### config.mk
export PLATFORM = asap7
export DESIGN_NAME = bcd_mod_counter_flat
export DESIGN_NICKNAME = d
export VERILOG_FILES = /design/src/rtl/bcd_mod_counter_pkg.sv /design/src/rtl/bcd_mod_counter_if.sv /design/src/rtl/bcd_mod_counter_digit.sv /design/src/rtl/bcd_mod_counter.sv /design/src/flat_wrapper.sv
export SDC_FILE = /design/constraint.sdc
export NUM_CORES = 1
export LEC_CHECK = 0
export BUFFER_PORTS_ARGS = -buffer_cell BUFx2_ASAP7_75t_R
export CORE_MARGIN = 1.5
export CORE_UTILIZATION = 54
export CORNER = TC
export DETAILED_ROUTE_END_ITERATION = 12
export PLACE_DENSITY = 0.79
export SLEW_MARGIN = 10
export SYNTH_ARGS = -nofsm -noshare
export SYNTH_HDL_FRONTEND = slang
export SYNTH_SLANG_ARGS = --single-unit
### constraint.sdc
# times in ps, capacitances in fF
create_clock -name clk_1 -period 610 [get_ports clk_1]
set_input_delay 183 -clock clk_1 [delete_from_list [all_inputs] [get_ports clk_1]]
set_output_delay 183 -clock clk_1 [all_outputs]
set_load 10 [all_outputs]
### src/rtl/bcd_mod_counter_pkg.sv
// clock_pkg: shared BCD types and helpers for the clock datapath counters.
// Optional down-count support is enabled with BCD_MOD_DOWN_EN.
package clock_pkg;

  localparam int BCD_W      = 4;
  localparam int MAX_DIGITS = 4;

  typedef logic [BCD_W-1:0] bcd_digit_t;
  typedef logic [BCD_W*MAX_DIGITS-1:0] bcd_vec_t;

  typedef enum logic [2:0] {
    ACT_NONE,
    ACT_LOAD,
    ACT_SET_L,
    ACT_SET_H,
    ACT_TICK
  } act_e;

  function automatic bcd_vec_t bin2bcd(
    input int value,
    input int digits
  );
    bcd_vec_t r;
    int v;
    r = '0;
    v = value;
    for (int i = 0; i < MAX_DIGITS; i++) begin
      if (i < digits) begin
        r[i*BCD_W +: BCD_W] = 4'(v % 10);
        v = v / 10;
      end
    end
    return r;
  endfunction

  function automatic int bcd2bin(
    input bcd_vec_t vec,
    input int digits
  );
    int r;
    int w;
    r = 0;
    w = 1;
    for (int i = 0; i < MAX_DIGITS; i++) begin
      if (i < digits) begin
        r = r + int'(vec[i*BCD_W +: BCD_W]) * w;
        w = w * 10;
      end
    end
    return r;
  endfunction

  function automatic logic bcd_is_valid(
    input bcd_vec_t vec,
    input int digits,
    input int modulus
  );
    logic ok;
    ok = 1'b1;
    for (int i = 0; i < MAX_DIGITS; i++) begin
      if (i < digits && vec[i*BCD_W +: BCD_W] > 4'd9)
        ok = 1'b0;
    end
    if (bcd2bin(vec, digits) >= modulus)
      ok = 1'b0;
    return ok;
  endfunction

endpackage

### src/rtl/bcd_mod_counter_if.sv
// Control/status bundle of one BCD modulo counter stage.
// BCD_MOD_DOWN_EN adds the down select and borrow pulse.
interface bcd_mod_counter_if
  import clock_pkg::*;
#(
  parameter int DIGITS = 2
) ();

  logic                    tick;
  logic                    set_L;
  logic                    set_H;
  logic                    load;
  logic [BCD_W*DIGITS-1:0] load_val;
  logic [BCD_W*DIGITS-1:0] bcd;
  logic                    tc;
  logic                    carry;
  logic                    err;

`ifdef BCD_MOD_DOWN_EN
  logic down;
  logic borrow;

  modport master (
    output tick, set_L, set_H,
    output load, load_val, down,
    input  bcd, tc, carry,
    input  err, borrow
  );

  modport slave (
    input  tick, set_L, set_H,
    input  load, load_val, down,
    output bcd, tc, carry,
    output err, borrow
  );
`else
  modport master (
    output tick, set_L, set_H,
    output load, load_val,
    input  bcd, tc, carry, err
  );

  modport slave (
    input  tick, set_L, set_H,
    input  load, load_val,
    output bcd, tc, carry, err
  );
`endif

endinterface

### src/rtl/bcd_mod_counter_digit.sv
// bcd_digit: one BCD digit register with inc/dec, wrap target, clear and force.
// Optional down-count support of the parent is enabled with BCD_MOD_DOWN_EN.
module bcd_digit
  import clock_pkg::*;
#(
  parameter bcd_digit_t INIT = '0
) (
  input  logic       clk_1,
  input  logic       rst,
  input  logic       inc,
  input  logic       dec,
  input  logic       clr,
  input  logic       frc,
  input  bcd_digit_t mx,
  input  bcd_digit_t fv,
  output bcd_digit_t q,
  output logic       co,
  output logic       bo
);

  // mx is the wrap target: inc wraps after it, dec from 0 lands on it
  always_ff @(posedge clk_1) begin
    if (rst)
      q <= INIT;
    else if (frc)
      q <= fv;
    else if (clr)
      q <= '0;
    else if (inc)
      q <= (q == mx) ? '0 : q + 4'd1;
    else if (dec)
      q <= (q == '0) ? mx : q - 4'd1;
  end

  assign co = (q == 4'd9);
  assign bo = (q == '0);

endmodule

### src/rtl/bcd_mod_counter.sv
// Multi-digit BCD modulo counter with carry chain, manual set and checked load.
// Define BCD_MOD_DOWN_EN to add down-counting with a borrow pulse.
module bcd_mod_counter
  import clock_pkg::*;
#(
  parameter int DIGITS  = 2,
  parameter int MODULUS = 24,
  parameter int INIT    = 23
) (
  input logic              clk_1,
  input logic              rst,
  bcd_mod_counter_if.slave bus
);

  localparam int W      = BCD_W * DIGITS;
  localparam int P      = 10 ** (DIGITS - 1);
  localparam int MAXV   = MODULUS - 1;
  localparam int TOPMAX = MAXV / P;

  localparam bcd_vec_t MAX16  = bin2bcd(MAXV, DIGITS);
  localparam bcd_vec_t INIT16 = bin2bcd(INIT, DIGITS);
  localparam logic [W-1:0] MAX_BCD = MAX16[W-1:0];

  if (DIGITS < 1 || DIGITS > MAX_DIGITS ||
      MODULUS < 2 || MODULUS > 10 ** DIGITS ||
      INIT < 0 || INIT >= MODULUS) begin : g_bad_param
    $error("bcd_mod_counter: illegal DIGITS/MODULUS/INIT");
  end

  logic [W-1:0]      q;
  logic [DIGITS-1:0] inc;
  logic [DIGITS-1:0] dec;
  logic [DIGITS-1:0] clr;
  logic [DIGITS-1:0] frc;
  logic [DIGITS-1:0] co;
  logic [DIGITS-1:0] bo;
  logic [W-1:0]      mx;
  logic [W-1:0]      fv;

  bcd_vec_t   cur;
  bcd_vec_t   ldv;
  logic       ld_ok;
  act_e       act;
  bcd_digit_t d0;
  bcd_digit_t top;
  int         val;
  int         rest;
  int         low_v;
  int         nd;
  int         nt;
  logic       dn;
  logic       carry_d;
  logic       carry_q;
  logic       err_d;
  logic       err_q;

`ifdef BCD_MOD_DOWN_EN
  logic borrow_d;
  logic borrow_q;
  assign dn = bus.down;
`else
  assign dn = 1'b0;
`endif

  for (genvar i = 0; i < DIGITS; i++) begin : g_dig
    bcd_digit #(
      .INIT (INIT16[i*BCD_W +: BCD_W])
    ) u_dig (
      .clk_1 (clk_1),
      .rst   (rst),
      .inc   (inc[i]),
      .dec   (dec[i]),
      .clr   (clr[i]),
      .frc   (frc[i]),
      .mx    (mx[i*BCD_W +: BCD_W]),
      .fv    (fv[i*BCD_W +: BCD_W]),
      .q     (q[i*BCD_W +: BCD_W]),
      .co    (co[i]),
      .bo    (bo[i])
    );
  end

  assign cur   = bcd_vec_t'(q);
  assign ldv   = bcd_vec_t'(bus.load_val);
  assign ld_ok = bcd_is_valid(ldv, DIGITS, MODULUS);

  always_comb begin
    act = ACT_NONE;
    if (bus.load)
      act = ACT_LOAD;
    else if (bus.set_L)
      act = ACT_SET_L;
    else if (bus.set_H)
      act = ACT_SET_H;
    else if (bus.tick)
      act = ACT_TICK;
  end

  always_comb begin
    logic lo9;
    logic lo0;
    val     = bcd2bin(cur, DIGITS);
    d0      = q[BCD_W-1:0];
    top     = q[W-1 -: BCD_W];
    rest    = val - int'(d0);
    low_v   = val - int'(top) * P;
    nd      = 0;
    nt      = 0;
    inc     = '0;
    dec     = '0;
    clr     = '0;
    frc     = '0;
    mx      = {DIGITS{4'd9}};
    fv      = '0;
    carry_d = 1'b0;
    err_d   = 1'b0;
`ifdef BCD_MOD_DOWN_EN
    borrow_d = 1'b0;
`endif
    lo9 = 1'b1;
    lo0 = 1'b1;
    unique case (act)
      ACT_NONE: ;
      ACT_LOAD: begin
        if (ld_ok) begin
          frc = '1;
          fv  = bus.load_val;
        end else begin
          err_d = 1'b1;
        end
      end
      ACT_SET_L: begin
        // going down from 0 lands on the largest value the upper digits allow
        if (dn)
          nd = (d0 == 4'd0)
             ? ((MAXV - rest > 9) ? 9 : MAXV - rest)
             : int'(d0) - 1;
        else
          nd = (d0 == 4'd9 || val + 1 >= MODULUS)
             ? 0 : int'(d0) + 1;
        frc[0]          = 1'b1;
        fv[BCD_W-1:0]   = 4'(nd);
      end
      ACT_SET_H: begin
        if (dn)
          nt = (top == 4'd0) ? TOPMAX : int'(top) - 1;
        else
          nt = (top == 4'd9 || int'(top) == TOPMAX)
             ? 0 : int'(top) + 1;
        if (nt * P + low_v >= MODULUS) begin
          frc = '1;
          fv  = MAX_BCD;
        end else begin
          frc[DIGITS-1]     = 1'b1;
          fv[W-1 -: BCD_W]  = 4'(nt);
        end
      end
      ACT_TICK: begin
        if (dn) begin
          if (q == '0) begin
            dec = '1;
            mx  = MAX_BCD;
`ifdef BCD_MOD_DOWN_EN
            borrow_d = 1'b1;
`endif
          end else begin
            for (int i = 0; i < DIGITS; i++) begin
              dec[i] = lo0;
              lo0    = lo0 & bo[i];
            end
          end
        end else if (q == MAX_BCD) begin
          clr     = '1;
          carry_d = 1'b1;
        end else begin
          for (int i = 0; i < DIGITS; i++) begin
            inc[i] = lo9;
            lo9    = lo9 & co[i];
          end
        end
      end
      default: ;
    endcase
  end

  always_ff @(posedge clk_1) begin
    if (rst) begin
      carry_q <= 1'b0;
      err_q   <= 1'b0;
    end else begin
      carry_q <= carry_d;
      err_q   <= err_d;
    end
  end

`ifdef BCD_MOD_DOWN_EN
  always_ff @(posedge clk_1) begin
    if (rst)
      borrow_q <= 1'b0;
    else
      borrow_q <= borrow_d;
  end

  assign bus.borrow = borrow_q;
`endif

  assign bus.bcd   = q;
  assign bus.tc    = dn ? (q == '0) : (q == MAX_BCD);
  assign bus.carry = carry_q;
  assign bus.err   = err_q;

endmodule

### src/flat_wrapper.sv
// flat-port wrapper written by rule: the top's interface ports become plain ports
module bcd_mod_counter_flat import clock_pkg::*;
#(
  parameter int DIGITS  = 2,
  parameter int MODULUS = 24,
  parameter int INIT    = 23
)
  (clk_1, rst, bus_tick, bus_set_L, bus_set_H, bus_load, bus_load_val, bus_bcd, bus_tc, bus_carry, bus_err);
  bcd_mod_counter_if #(.DIGITS(DIGITS)) bus_i ();
  input logic clk_1;
  input logic rst;
  input wire logic [$bits(bus_i.tick)-1:0] bus_tick;
  input wire logic [$bits(bus_i.set_L)-1:0] bus_set_L;
  input wire logic [$bits(bus_i.set_H)-1:0] bus_set_H;
  input wire logic [$bits(bus_i.load)-1:0] bus_load;
  input wire logic [$bits(bus_i.load_val)-1:0] bus_load_val;
  output wire logic [$bits(bus_i.bcd)-1:0] bus_bcd;
  output wire logic [$bits(bus_i.tc)-1:0] bus_tc;
  output wire logic [$bits(bus_i.carry)-1:0] bus_carry;
  output wire logic [$bits(bus_i.err)-1:0] bus_err;
  assign bus_i.tick = bus_tick;
  assign bus_i.set_L = bus_set_L;
  assign bus_i.set_H = bus_set_H;
  assign bus_i.load = bus_load;
  assign bus_i.load_val = bus_load_val;
  assign bus_bcd = bus_i.bcd;
  assign bus_tc = bus_i.tc;
  assign bus_carry = bus_i.carry;
  assign bus_err = bus_i.err;
  bcd_mod_counter #(.DIGITS(DIGITS), .MODULUS(MODULUS), .INIT(INIT)) u_core (.clk_1(clk_1), .rst(rst), .bus(bus_i));
endmodule
Yosys cells after proc, flatten, opt, wreduce, memory -nomap -nowiden

Cells that the tools add are included.

$mul: 3
Bitwise operators: 2
Multiplexer cells: 33
Equality and inequality tests: 8
Reductions and logical operators: 6
Divide/modulo/power cells: 0
Magnitude comparators: 5
Add/subtract/negate cells: 9
Shift-type cells: 0

Operators by type and width:

| cell                                                                    | number |
|---|---|
| 32-bit by 6-bit >= comparator with 1-bit output (second input constant) | 3 |
| 32-bit two-way mux                                                      | 2 |
| 4-bit two-way mux                                                       | 10 |
| 32-bit by 2-bit adder with 32-bit output (second input constant)        | 1 |
| 32-bit adder                                                            | 1 |
| 5-bit by 32-bit adder with 32-bit output                                | 1 |
| 32-bit by 4-bit multiplier with 31-bit output (second input constant)   | 1 |
| 32-bit subtractor                                                       | 1 |
| 4-bit by 3-bit multiplier with 7-bit output (second input constant)     | 2 |
| 4-bit by 1-bit adder with 4-bit output (second input constant)          | 3 |
| 2-bit two-way mux                                                       | 6 |
| 3-bit two-way mux                                                       | 4 |
| 4-bit one-hot mux with 3 select lines                                   | 1 |
| 4-bit by 8-bit adder with 9-bit output                                  | 1 |
| 4-bit equality test (second input constant)                             | 2 |
| 8-bit by 6-bit equality test with 1-bit output (second input constant)  | 1 |
| 4-bit > comparator (second input constant)                              | 2 |
| 8-bit two-way mux                                                       | 1 |
| 4-bit one-hot mux with 2 select lines                                   | 1 |
| 3-bit by 2-bit equality test with 1-bit output (second input constant)  | 2 |
| 1-bit two-way mux                                                       | 6 |
| 3-bit nonzero test                                                      | 2 |
| 4-bit by 1-bit adder with 5-bit output (second input constant)          | 1 |
| 4-bit by 3-bit equality test with 1-bit output (second input constant)  | 1 |
| other kinds (7)                                                         | 10 |

Input bits: 14
Flip-flop bits (word level): 10
Bits in read-only memories: 0
Memories kept: 0
Latch bits: 0
Memory bits (writable): 0
Word-level logic and storage cells: 70

Longest topological paths before layout

Gate-level depths: netlist of the first run.

Depth in word-level cells: 12
Depth in mapped cells: 19
Depth with buffers taken out: 15

By module

From an unflattened synthesis of the first run, not the netlist that was laid out.

Cell total of the unflattened synthesis: 305
Area total of the unflattened synthesis: 33.461 um^2

Modules (own cells, without submodules):

| module                             | area an instance (um^2) | cells an instance | times used | seq. area each (um^2) |
|---|---|---|---|---|
| bcd_mod_counter                    | 19.260                  | 185               | 1          | 0.583 |
| bcd_digit at u_core.g_dig[0].u_dig | 7.173                   | 60                | 1          | 1.166 |
| bcd_digit at u_core.g_dig[1].u_dig | 7.028                   | 60                | 1          | 1.166 |

Worst setup path after synthesis of the first run

Ideal clock, no wire load.

Kind: register -> register
Start point: register u_core.g_dig[1].u_dig.q[0]
End point: register u_core.g_dig[0].u_dig.q[2]
Required time: 589.8 ps
Setup slack: -44.1 ps
Clock period less this slack: 654.1 ps
Path buffers: 4
Cell stages (with the launch flop): 18
Arrival: 633.9 ps
Library setup time: 20.2 ps
Cells stage by stage: DFFHQNx1 BUFx3 BUFx3 BUFx2 OR2x2 FAx1 FAx1 BUFx3 XNOR2x2 INVx1 FAx1 OR3x1 AO32x1 AND3x1 OA21x2 AND4x1 OA21x2 OA211x2

Cells in the longest elaborated chain, start to end: 10
Elaborated cells on any way between the ends: 27
Classes of those cells: add/sub: 5; mul: 2; order compare: 2; eq/ne: 3; mux: 12; reduce/logical: 3

RTL lines:

| item                                                                                                   | RTL line                    | source |
|---|---|---|
| start: declaration                                                                                     | bcd_mod_counter_digit.sv:16 | `output bcd_digit_t q,` |
| start signal: assignment                                                                               | bcd_mod_counter_digit.sv:26 | `q <= fv;` |
| start signal: assignment                                                                               | bcd_mod_counter_digit.sv:30 | `q <= (q == mx) ? '0 : q + 4'd1;` |
| start signal: assignment                                                                               | bcd_mod_counter_digit.sv:32 | `q <= (q == '0) ? mx : q - 4'd1;` |
| parallel branches: the longest is 10 deep, another holds 32-bit by 4-bit multiplier with 31-bit output | --                          |  |
| end signal: assignment                                                                                 | bcd_mod_counter_digit.sv:26 |  |
| end signal: assignment                                                                                 | bcd_mod_counter_digit.sv:30 |  |
| end signal: assignment                                                                                 | bcd_mod_counter_digit.sv:32 |  |
| end: declaration                                                                                       | bcd_mod_counter_digit.sv:16 |  |

Parallel ways; which one is timed is not known. The select of a mux whose other input is x is not followed.
A chain may end at the register's enable or synchronous reset.

Final worst setup path of the first run

Start point: register u_core.g_dig[1].u_dig.q[0]
End point: register u_core.g_dig[0].u_dig.q[3]

The elaborated chain is that of the path after synthesis.

==> results of run 1 <==
[worst paths after layout]
path | endpoint | slack, ps | cells after the start
hold reg to reg | u_core.g_dig[0].u_dig.q[0]$_SDFFE_PP1P_ | 93 | 2
hold / removal | u_core.g_dig[0].u_dig.q[0]$_SDFFE_PP1P_ | 93 | 2
setup / recovery | u_core.g_dig[0].u_dig.q[3]$_SDFFE_PP0P_ | 33 | 13
setup reg to reg | u_core.g_dig[0].u_dig.q[3]$_SDFFE_PP0P_ | 33 | 13
[state kept, by name, summed over array words and instances (netlist names)]
name                  flops
u_core.g_dig.u_dig.q      8
u_core.bus.carry          1
u_core.bus.err            1
[metal layers]
metal,vias to the layer above,global-route usage (%)
M7,-,0
M6,0,0
M5,0,2.56
M4,25,1.85
M3,193,13.7
M2,1359,17.8
M1,993,-
[worst register-to-register path: stages (launching register included)]
cell	delay, ps
DFFHQNx1	55
BUFx3	48
XOR2x2	62
FAx1	57
XNOR2x2	54
INVx2	15
FAx1	72
OR3x1	27
AO32x1	25
AND3x1	30
OAI21x1	15
OR5x1	55
AO21x1	24
OA211x2	34
[area by class of cell]
| class | instances | area share [%] |
|---|---|---|
| multi-input cells | 206 | 72.9 |
| clock buffers | 4 | 1.05 |
| inverters | 27 | 3.94 |
| repair buffers | 33 | 8.16 |
| flip-flops and latches | 10 | 9.17 |
| well taps | 52 | 4.77 |
[power by group through the flow]
stage	Combinational [W]	Clock, W	Sequential [W]
detailed placement	0.000236	0	0.0000275
floorplan	0.000214	0	0.0000278
finish	0.000237	0.0000152	0.0000267
global route	0.000246	0.0000158	0.0000269
CTS	0.000236	0.0000153	0.0000267
global placement	0.000234	0	0.0000274
[per-stage QoR]
step	power, W	setup TNS (ps)	hold slack [ps]	cells
after floorplan	0.000242	-31.2	89.8	263
after global placement	0.000261	0	92.0	328
after detailed placement	0.000263	0	92.8	328
after CTS	0.000278	0	92.6	332
after global routing	0.000289	0	96.4	332
final	0.000279	0	92.8	332
[placed cells by master, fill, tap and decap left out, types with 7 or more instances in the layout]
master and count:
AO221x1 7, INVx1 24, AND4x1 7, AND2x2 14, BUFx2 27, OA211x2 10, DFFHQNx1 10, AO21x1 21
OR4x1 8, OR3x1 16, OA21x2 15, XNOR2x2 8, NAND2x1 21, AND3x1 13, BUFx3 8
[cell families after synthesis]
| group | synth area share, % |
|---|---|
| compound gates | 34.2 |
| xor+xnor | 7.67 |
| fa+ha+maj | 2.52 |
| buf+inv | 11.5 |
| flops | 9.89 |
| simple gates | 34.2 |
==> results.py, run 1 <==
metrics = {
    "setup_path": {
        "crit_type": "flip-flop to flip-flop",
        "path_max_fanout": 32,
        "cp_slowest_stage_delay_ps": 72,
        "cp_data_required_time_ps": 646,
        "cp_top_family": "adder cells",
        "cp_common_cell": "FAx1",
        "crit_buf_inv": 2,
        "endpoint_kind": "flip-flop",
        "cp_data_arrival_time_ps": 614,
        "startpoint": "u_core.g_dig[1].u_dig.q[0]$_SDFFE_PP0P_",
        "crit_chain": "BUFx3 -> XOR2x2 -> FAx1 -> XNOR2x2 -> INVx2 -> FAx1 -> OR3x1 -> AO32x1 -> AND3x1 -> OAI21x1 -> OR5x1 -> AO21x1 -> OA211x2",
        "slowest_stage": "FAx1",
        "r2r_start": "u_core.g_dig[1].u_dig.q[0]$_SDFFE_PP0P_",
        "cp-start-kind": "flip-flop",
    },
    "placed_design": {
        "io_buffers": 24,
        "place_ws_ps": 44.9,
        "dp_hpwl_um": 521,
        "placed_area_sq_um": 31.5,
        "place.gp.congestion": 0.557,
    },
    "final_layout": {
        "antennaDiodeCount": 0,
        "seq_area_sq_um": 2.92,
        "syn_to_final_growth_pct": 7.86,
        "post-route-util_pct": 61.7,
        "multi_input_area_sq_um": 23.2,
        "drive_above_1_share_pct": 38.9,
        "final_nets": 298,
        "nFillCells": 312,
        "postLayoutCellArea_sq_um": 31.8,
    },
    "flow_run": {
        "drv_cap": 0,
    },
    "cts": {
        "clk_pin_slew_ps": 21,
        "hold_buffers": 0,
        "cts.repair.resized": 0,
        "clock_sinks": 10,
        "htree_levels": 1,
        "cts_inserted_buffers": 3,
        "clkLatencyLatePin_ps": 40,
        "cts_tree": "built",
        "cts.path.max_buffers": 2,
        "cts_setup_buffers": 0,
        "cts-root-buf": "BUFx2",
    },
    "logic_synthesis": {
        "ys_types": 41,
        "synth_nets": 280,
        "synth_top_area_share_pct": 9.89,
        "synth_area_leader_cell": "DFFHQNx1",
        "ys_ff_latch": 10,
        "async_flop_share_pct": 0,
        "syn_area_sq_um": 29.5,
        "yosys_warnings": 1,
        "yosysSeqAreaShare_pct": 9.89,
        "synth_common_cells": "INVx1 (25), AO21x1 (21), NAND2x1 (21), OR3x1 (16), OA21x2 (15)",
        "netlist_instances": 263,
        "synthMostInstantiatedCell": "INVx1",
        "netlist_top_cells_area": "DFFHQNx1 (9.9%), AO21x1 (6.2%), NAND2x1 (6.2%)",
        "ys.flop_type": "DFFHQNx1",
        "syn_avg_cell_area_sq_um": 0.112,
    },
    "floorplan": {
        "fp.dieH_um": 10.4,
        "dieArea_sq_um": 108,
        "fp-row-count": 26,
        "die_w_um": 10.4,
        "io_pins": 25,
        "core_area_sq_um": 51.6,
        "initial_core_util_pct": 57.2,
    },
    "power": {
        "peakVddDrop_mv": 2.12,
        "combPwrFrac_pct": 85.0,
        "p_sw_share_pct": 49.5,
        "p_leak_nw": 28.3,
        "switching_power_w": 0.000138,
        "clkPwrFrac_pct": 5.4,
        "p_int_w": 0.000141,
        "pwr_density_cell_nw_per_um2": 8780,
        "seq_power_share_pct": 9.6,
    },
    "detailed_routing": {
        "top_layer_used": "M5",
        "wl_m4_um": 80,
        "wl_m3_um": 303,
        "final_antenna_net_count": 0,
        "routedWlPerCell_um": 2.00,
        "drt-vias-per-instance": 7.74,
        "firstDrtPassIters": 5,
        "drt_wl_total_um": 663,
        "vias": 2570,
        "wl_m2_um": 250,
        "drcViolationCount": 0,
        "drt_iter0_drc": 56,
    },
    "grt": {
        "overflow": 0,
        "grt_pass1_vias": 2337,
        "grt_start_max_net_pins": 33,
        "grt_pass1_wl_um": 1080,
        "grt_usage_pct": 7.43,
    },
    "timing": {
        "setup_viol": 0,
        "hold_viol_final": 0,
        "fin_skew_ps": 2.21,
        "rsz0062_at_grt": "false",
        "final-max-slew-violation-count": 0,
        "period_needed_ps": 577,
        "period_share_pct": 94.6,
        "relSlewSlack_pct": 62.8,
        "max_freq_mhz": 1730,
        "tightest_slew_ps": 119,
        "setup_ws_ps": 32.8,
    },
    "worst_hold_path": {
        "min_from": "u_core.g_dig[0].u_dig.q[0]$_SDFFE_PP1P_",
        "min-delay-path-class": "flip-flop to flip-flop",
    },
    "run_status": {
        "status": "finished clean",
    },
}
No activity file was read; power rests on OpenSTA's default activity.
==> run 2, diff against run 1 <==
--- a/config.mk
+++ b/config.mk
@@ -7,11 +7,11 @@
 export LEC_CHECK = 0
 export BUFFER_PORTS_ARGS = -buffer_cell BUFx2_ASAP7_75t_R
 export CORE_MARGIN = 1.5
-export CORE_UTILIZATION = 54
+export CORE_UTILIZATION = 37
 export CORNER = TC
 export DETAILED_ROUTE_END_ITERATION = 12
-export PLACE_DENSITY = 0.79
 export SLEW_MARGIN = 10
 export SYNTH_ARGS = -nofsm -noshare
 export SYNTH_HDL_FRONTEND = slang
 export SYNTH_SLANG_ARGS = --single-unit
+export TNS_END_PERCENT = 30
==> constraint.sdc (replaced) <==
# times in ps, capacitances in fF
create_clock -name clk_1 -period 610 [get_ports clk_1]
set_input_delay 183 -clock clk_1 [delete_from_list [all_inputs] [get_ports clk_1]]
set_output_delay 183 -clock clk_1 [all_outputs]
set_load 5 [all_outputs]
==> run 2 against run 1 <==
Effect of this change: sequential power increased by 6%; utilization decreased by 20 points; flip-flop and latch count unchanged; combinational power decreased by 3%; final cell count increased by 3.6%; sequential share of layout area decreased by 0.075 points; global-route usage decreased by 1.2 points; via count increased by 1.6%; critical path type unchanged; critical endpoint unchanged; largest power group unchanged.
==> results.py, run 2 (synthesis gave the netlist of run 1 again) <==
metrics = {
    "setup_path": {
        "crit_type": "flip-flop to flip-flop",
        "endpoint_kind": "flip-flop",
        "cp_data_arrival_time_ps": 600,
        "path_max_fanout": 32,
        "cp-start-kind": "flip-flop",
        "cp_data_required_time_ps": 646,
        "rrSetupSlack_ps": 47,
    },
    "grt": {
        "grt_pass1_wl_um": 1120,
        "grt_util_m4_pct": 1.50,
        "grtUsagem3_pct": 12.5,
        "grt_start_max_net_pins": 33,
        "grt_usage_pct": 6.20,
        "grt_pass1_vias": 2199,
        "busiest_layer": "M2",
        "grt.m2_usage_pct": 14.8,
        "overflow": 0,
    },
    "floorplan": {
        "dieArea_sq_um": 142,
        "core_area_sq_um": 77.0,
        "fp.dieH_um": 11.9,
        "die_w_um": 11.9,
        "fp-row-count": 32,
        "initial_core_util_pct": 38.3,
        "io_pins": 25,
    },
    "final_layout": {
        "seq_area_sq_um": 2.92,
        "syn_to_final_growth_pct": 8.75,
        "largest_reg_flops": 8,
        "layout_commonest_cell": "BUFx2",
        "final_nets": 299,
        "multi_input_area_sq_um": 23.2,
        "drive_above_1_share_pct": 38.9,
        "nFillCells": 422,
        "fin_cells": 344,
        "antennaDiodeCount": 0,
        "regMostFlops": "u_core.g_dig.u_dig.q",
        "postLayoutCellArea_sq_um": 32.1,
        "final_cell_mix": "BUFx2 (27), INVx1 (24), NAND2x1 (21), AO21x1 (21), OR3x1 (16)",
    },
    "cts": {
        "cts-root-buf": "BUFx2",
        "cts_tree": "built",
        "clkLatencyLatePin_ps": 40,
        "cts_inserted_buffers": 3,
        "hold_buffers": 0,
        "cts.path.max_buffers": 2,
        "cts_setup_buffers": 0,
        "clock_sinks": 10,
        "cts.repair.resized": 0,
        "clk_pin_slew_ps": 21,
        "htree_levels": 1,
    },
    "power": {
        "peakVddDrop_mv": 2.08,
        "power.total_w": 0.000270,
        "pwr_density_cell_nw_per_um2": 8420,
        "p_leak_nw": 28.1,
    },
    "detailed_routing": {
        "final_antenna_net_count": 0,
        "firstDrtPassIters": 4,
        "vias": 2612,
        "drt_wl_total_um": 734,
        "drt-vias-per-instance": 7.59,
        "drcViolationCount": 0,
        "routedWlPerCell_um": 2.13,
        "drt_iter0_drc": 116,
    },
    "timing": {
        "max_freq_mhz": 1780,
        "fin_skew_ps": 2.17,
        "final-max-slew-violation-count": 0,
        "rsz0062_at_grt": "false",
        "hold_viol_final": 0,
        "period_needed_ps": 563,
        "relSlewSlack_pct": 67.2,
        "period_share_pct": 92.3,
        "setup_viol": 0,
        "tightest_slew_ps": 105,
    },
    "placed_design": {
        "place.gp.congestion": 0.549,
        "dp_hpwl_um": 559,
        "placed_area_sq_um": 31.8,
        "io_buffers": 24,
        "placed_cells": 341,
    },
    "run_status": {
        "status": "finished clean",
    },
    "worst_hold_path": {
        "min-delay-path-class": "flip-flop to flip-flop",
    },
    "flow_run": {
        "drv_cap": 0,
    },
}
run 2: changes by cell type in the layout (fill, tap and decap cells not counted):
cell,previous run,this run
BUFx3,8,10
BUFx4f,1,0
BUFx6f,1,0
run 2: area by class of cell:
| class | instances | share of cell area (%) |
|---|---|---|
| multi-input combinational | 206 | 72.3 |
| inverter | 27 | 3.91 |
| tap | 64 | 5.82 |
| timing repair buffer | 34 | 8.19 |
| sequential | 10 | 9.10 |
| clock buffer | 3 | 0.682 |
run 2: worst paths after layout:
check | startpoint | end | depth (start not counted)
setup / recovery | u_core.g_dig[1].u_dig.q[0]$_SDFFE_PP0P_ | u_core.g_dig[0].u_dig.q[3]$_SDFFE_PP0P_ | 13
setup reg to reg | u_core.g_dig[1].u_dig.q[0]$_SDFFE_PP0P_ | u_core.g_dig[0].u_dig.q[3]$_SDFFE_PP0P_ | 13
hold reg to reg | u_core.g_dig[0].u_dig.q[0]$_SDFFE_PP1P_ | u_core.g_dig[0].u_dig.q[0]$_SDFFE_PP1P_ | 2
hold / removal | u_core.g_dig[0].u_dig.q[0]$_SDFFE_PP1P_ | u_core.g_dig[0].u_dig.q[0]$_SDFFE_PP1P_ | 2
run 2: power by group:
group / leakage, nW / switching, W / internal, W
Clock: 0.205 / 0.00000692 / 0.00000508
Sequential: 2.22 / 0.00000415 / 0.0000240
Combinational: 25.7 / 0.000121 / 0.000109
Total: 28.1 / 0.000132 / 0.000138
run 2: layer usage:
metal | part of all wire [%] | routed length, um | vias to the layer above
M1 | - | - | 994
M2 | 40 | 293 | 1462
M7 | 0 | 0 | -
M3 | 50 | 364 | 142
M4 | 8.6 | 63 | 14
M5 | 1.9 | 14 | 0
M6 | 0 | 0 | 0
run 2: critical path, stage by stage (launching register included):
cell      delay (ps)
DFFHQNx1          54
BUFx3             48
XOR2x2            52
FAx1              56
XNOR2x2           54
INVx2             14
FAx1              69
OR3x1             26
AO32x1            25
AND3x1            31
OAI21x1           15
OR5x1             54
AO21x1            24
OA211x2           34
run 2: stage by stage:
| stage | setup slack (ps) | setup TNS [ps] | utilization [%] | hold WS, ps |
|---|---|---|---|---|
| floorplan | -9.46 | -21.5 | - | 89.8 |
| global placement | 58.5 | 0 | 41.4 | 94.6 |
| detailed placement | 51.2 | 0 | 41.4 | 93.1 |
| CTS | 47.9 | 0 | 41.6 | 93.6 |
| global route | 28.5 | 0 | 41.6 | 96.9 |
| finish | 46.9 | 0 | 41.6 | 95.7 |
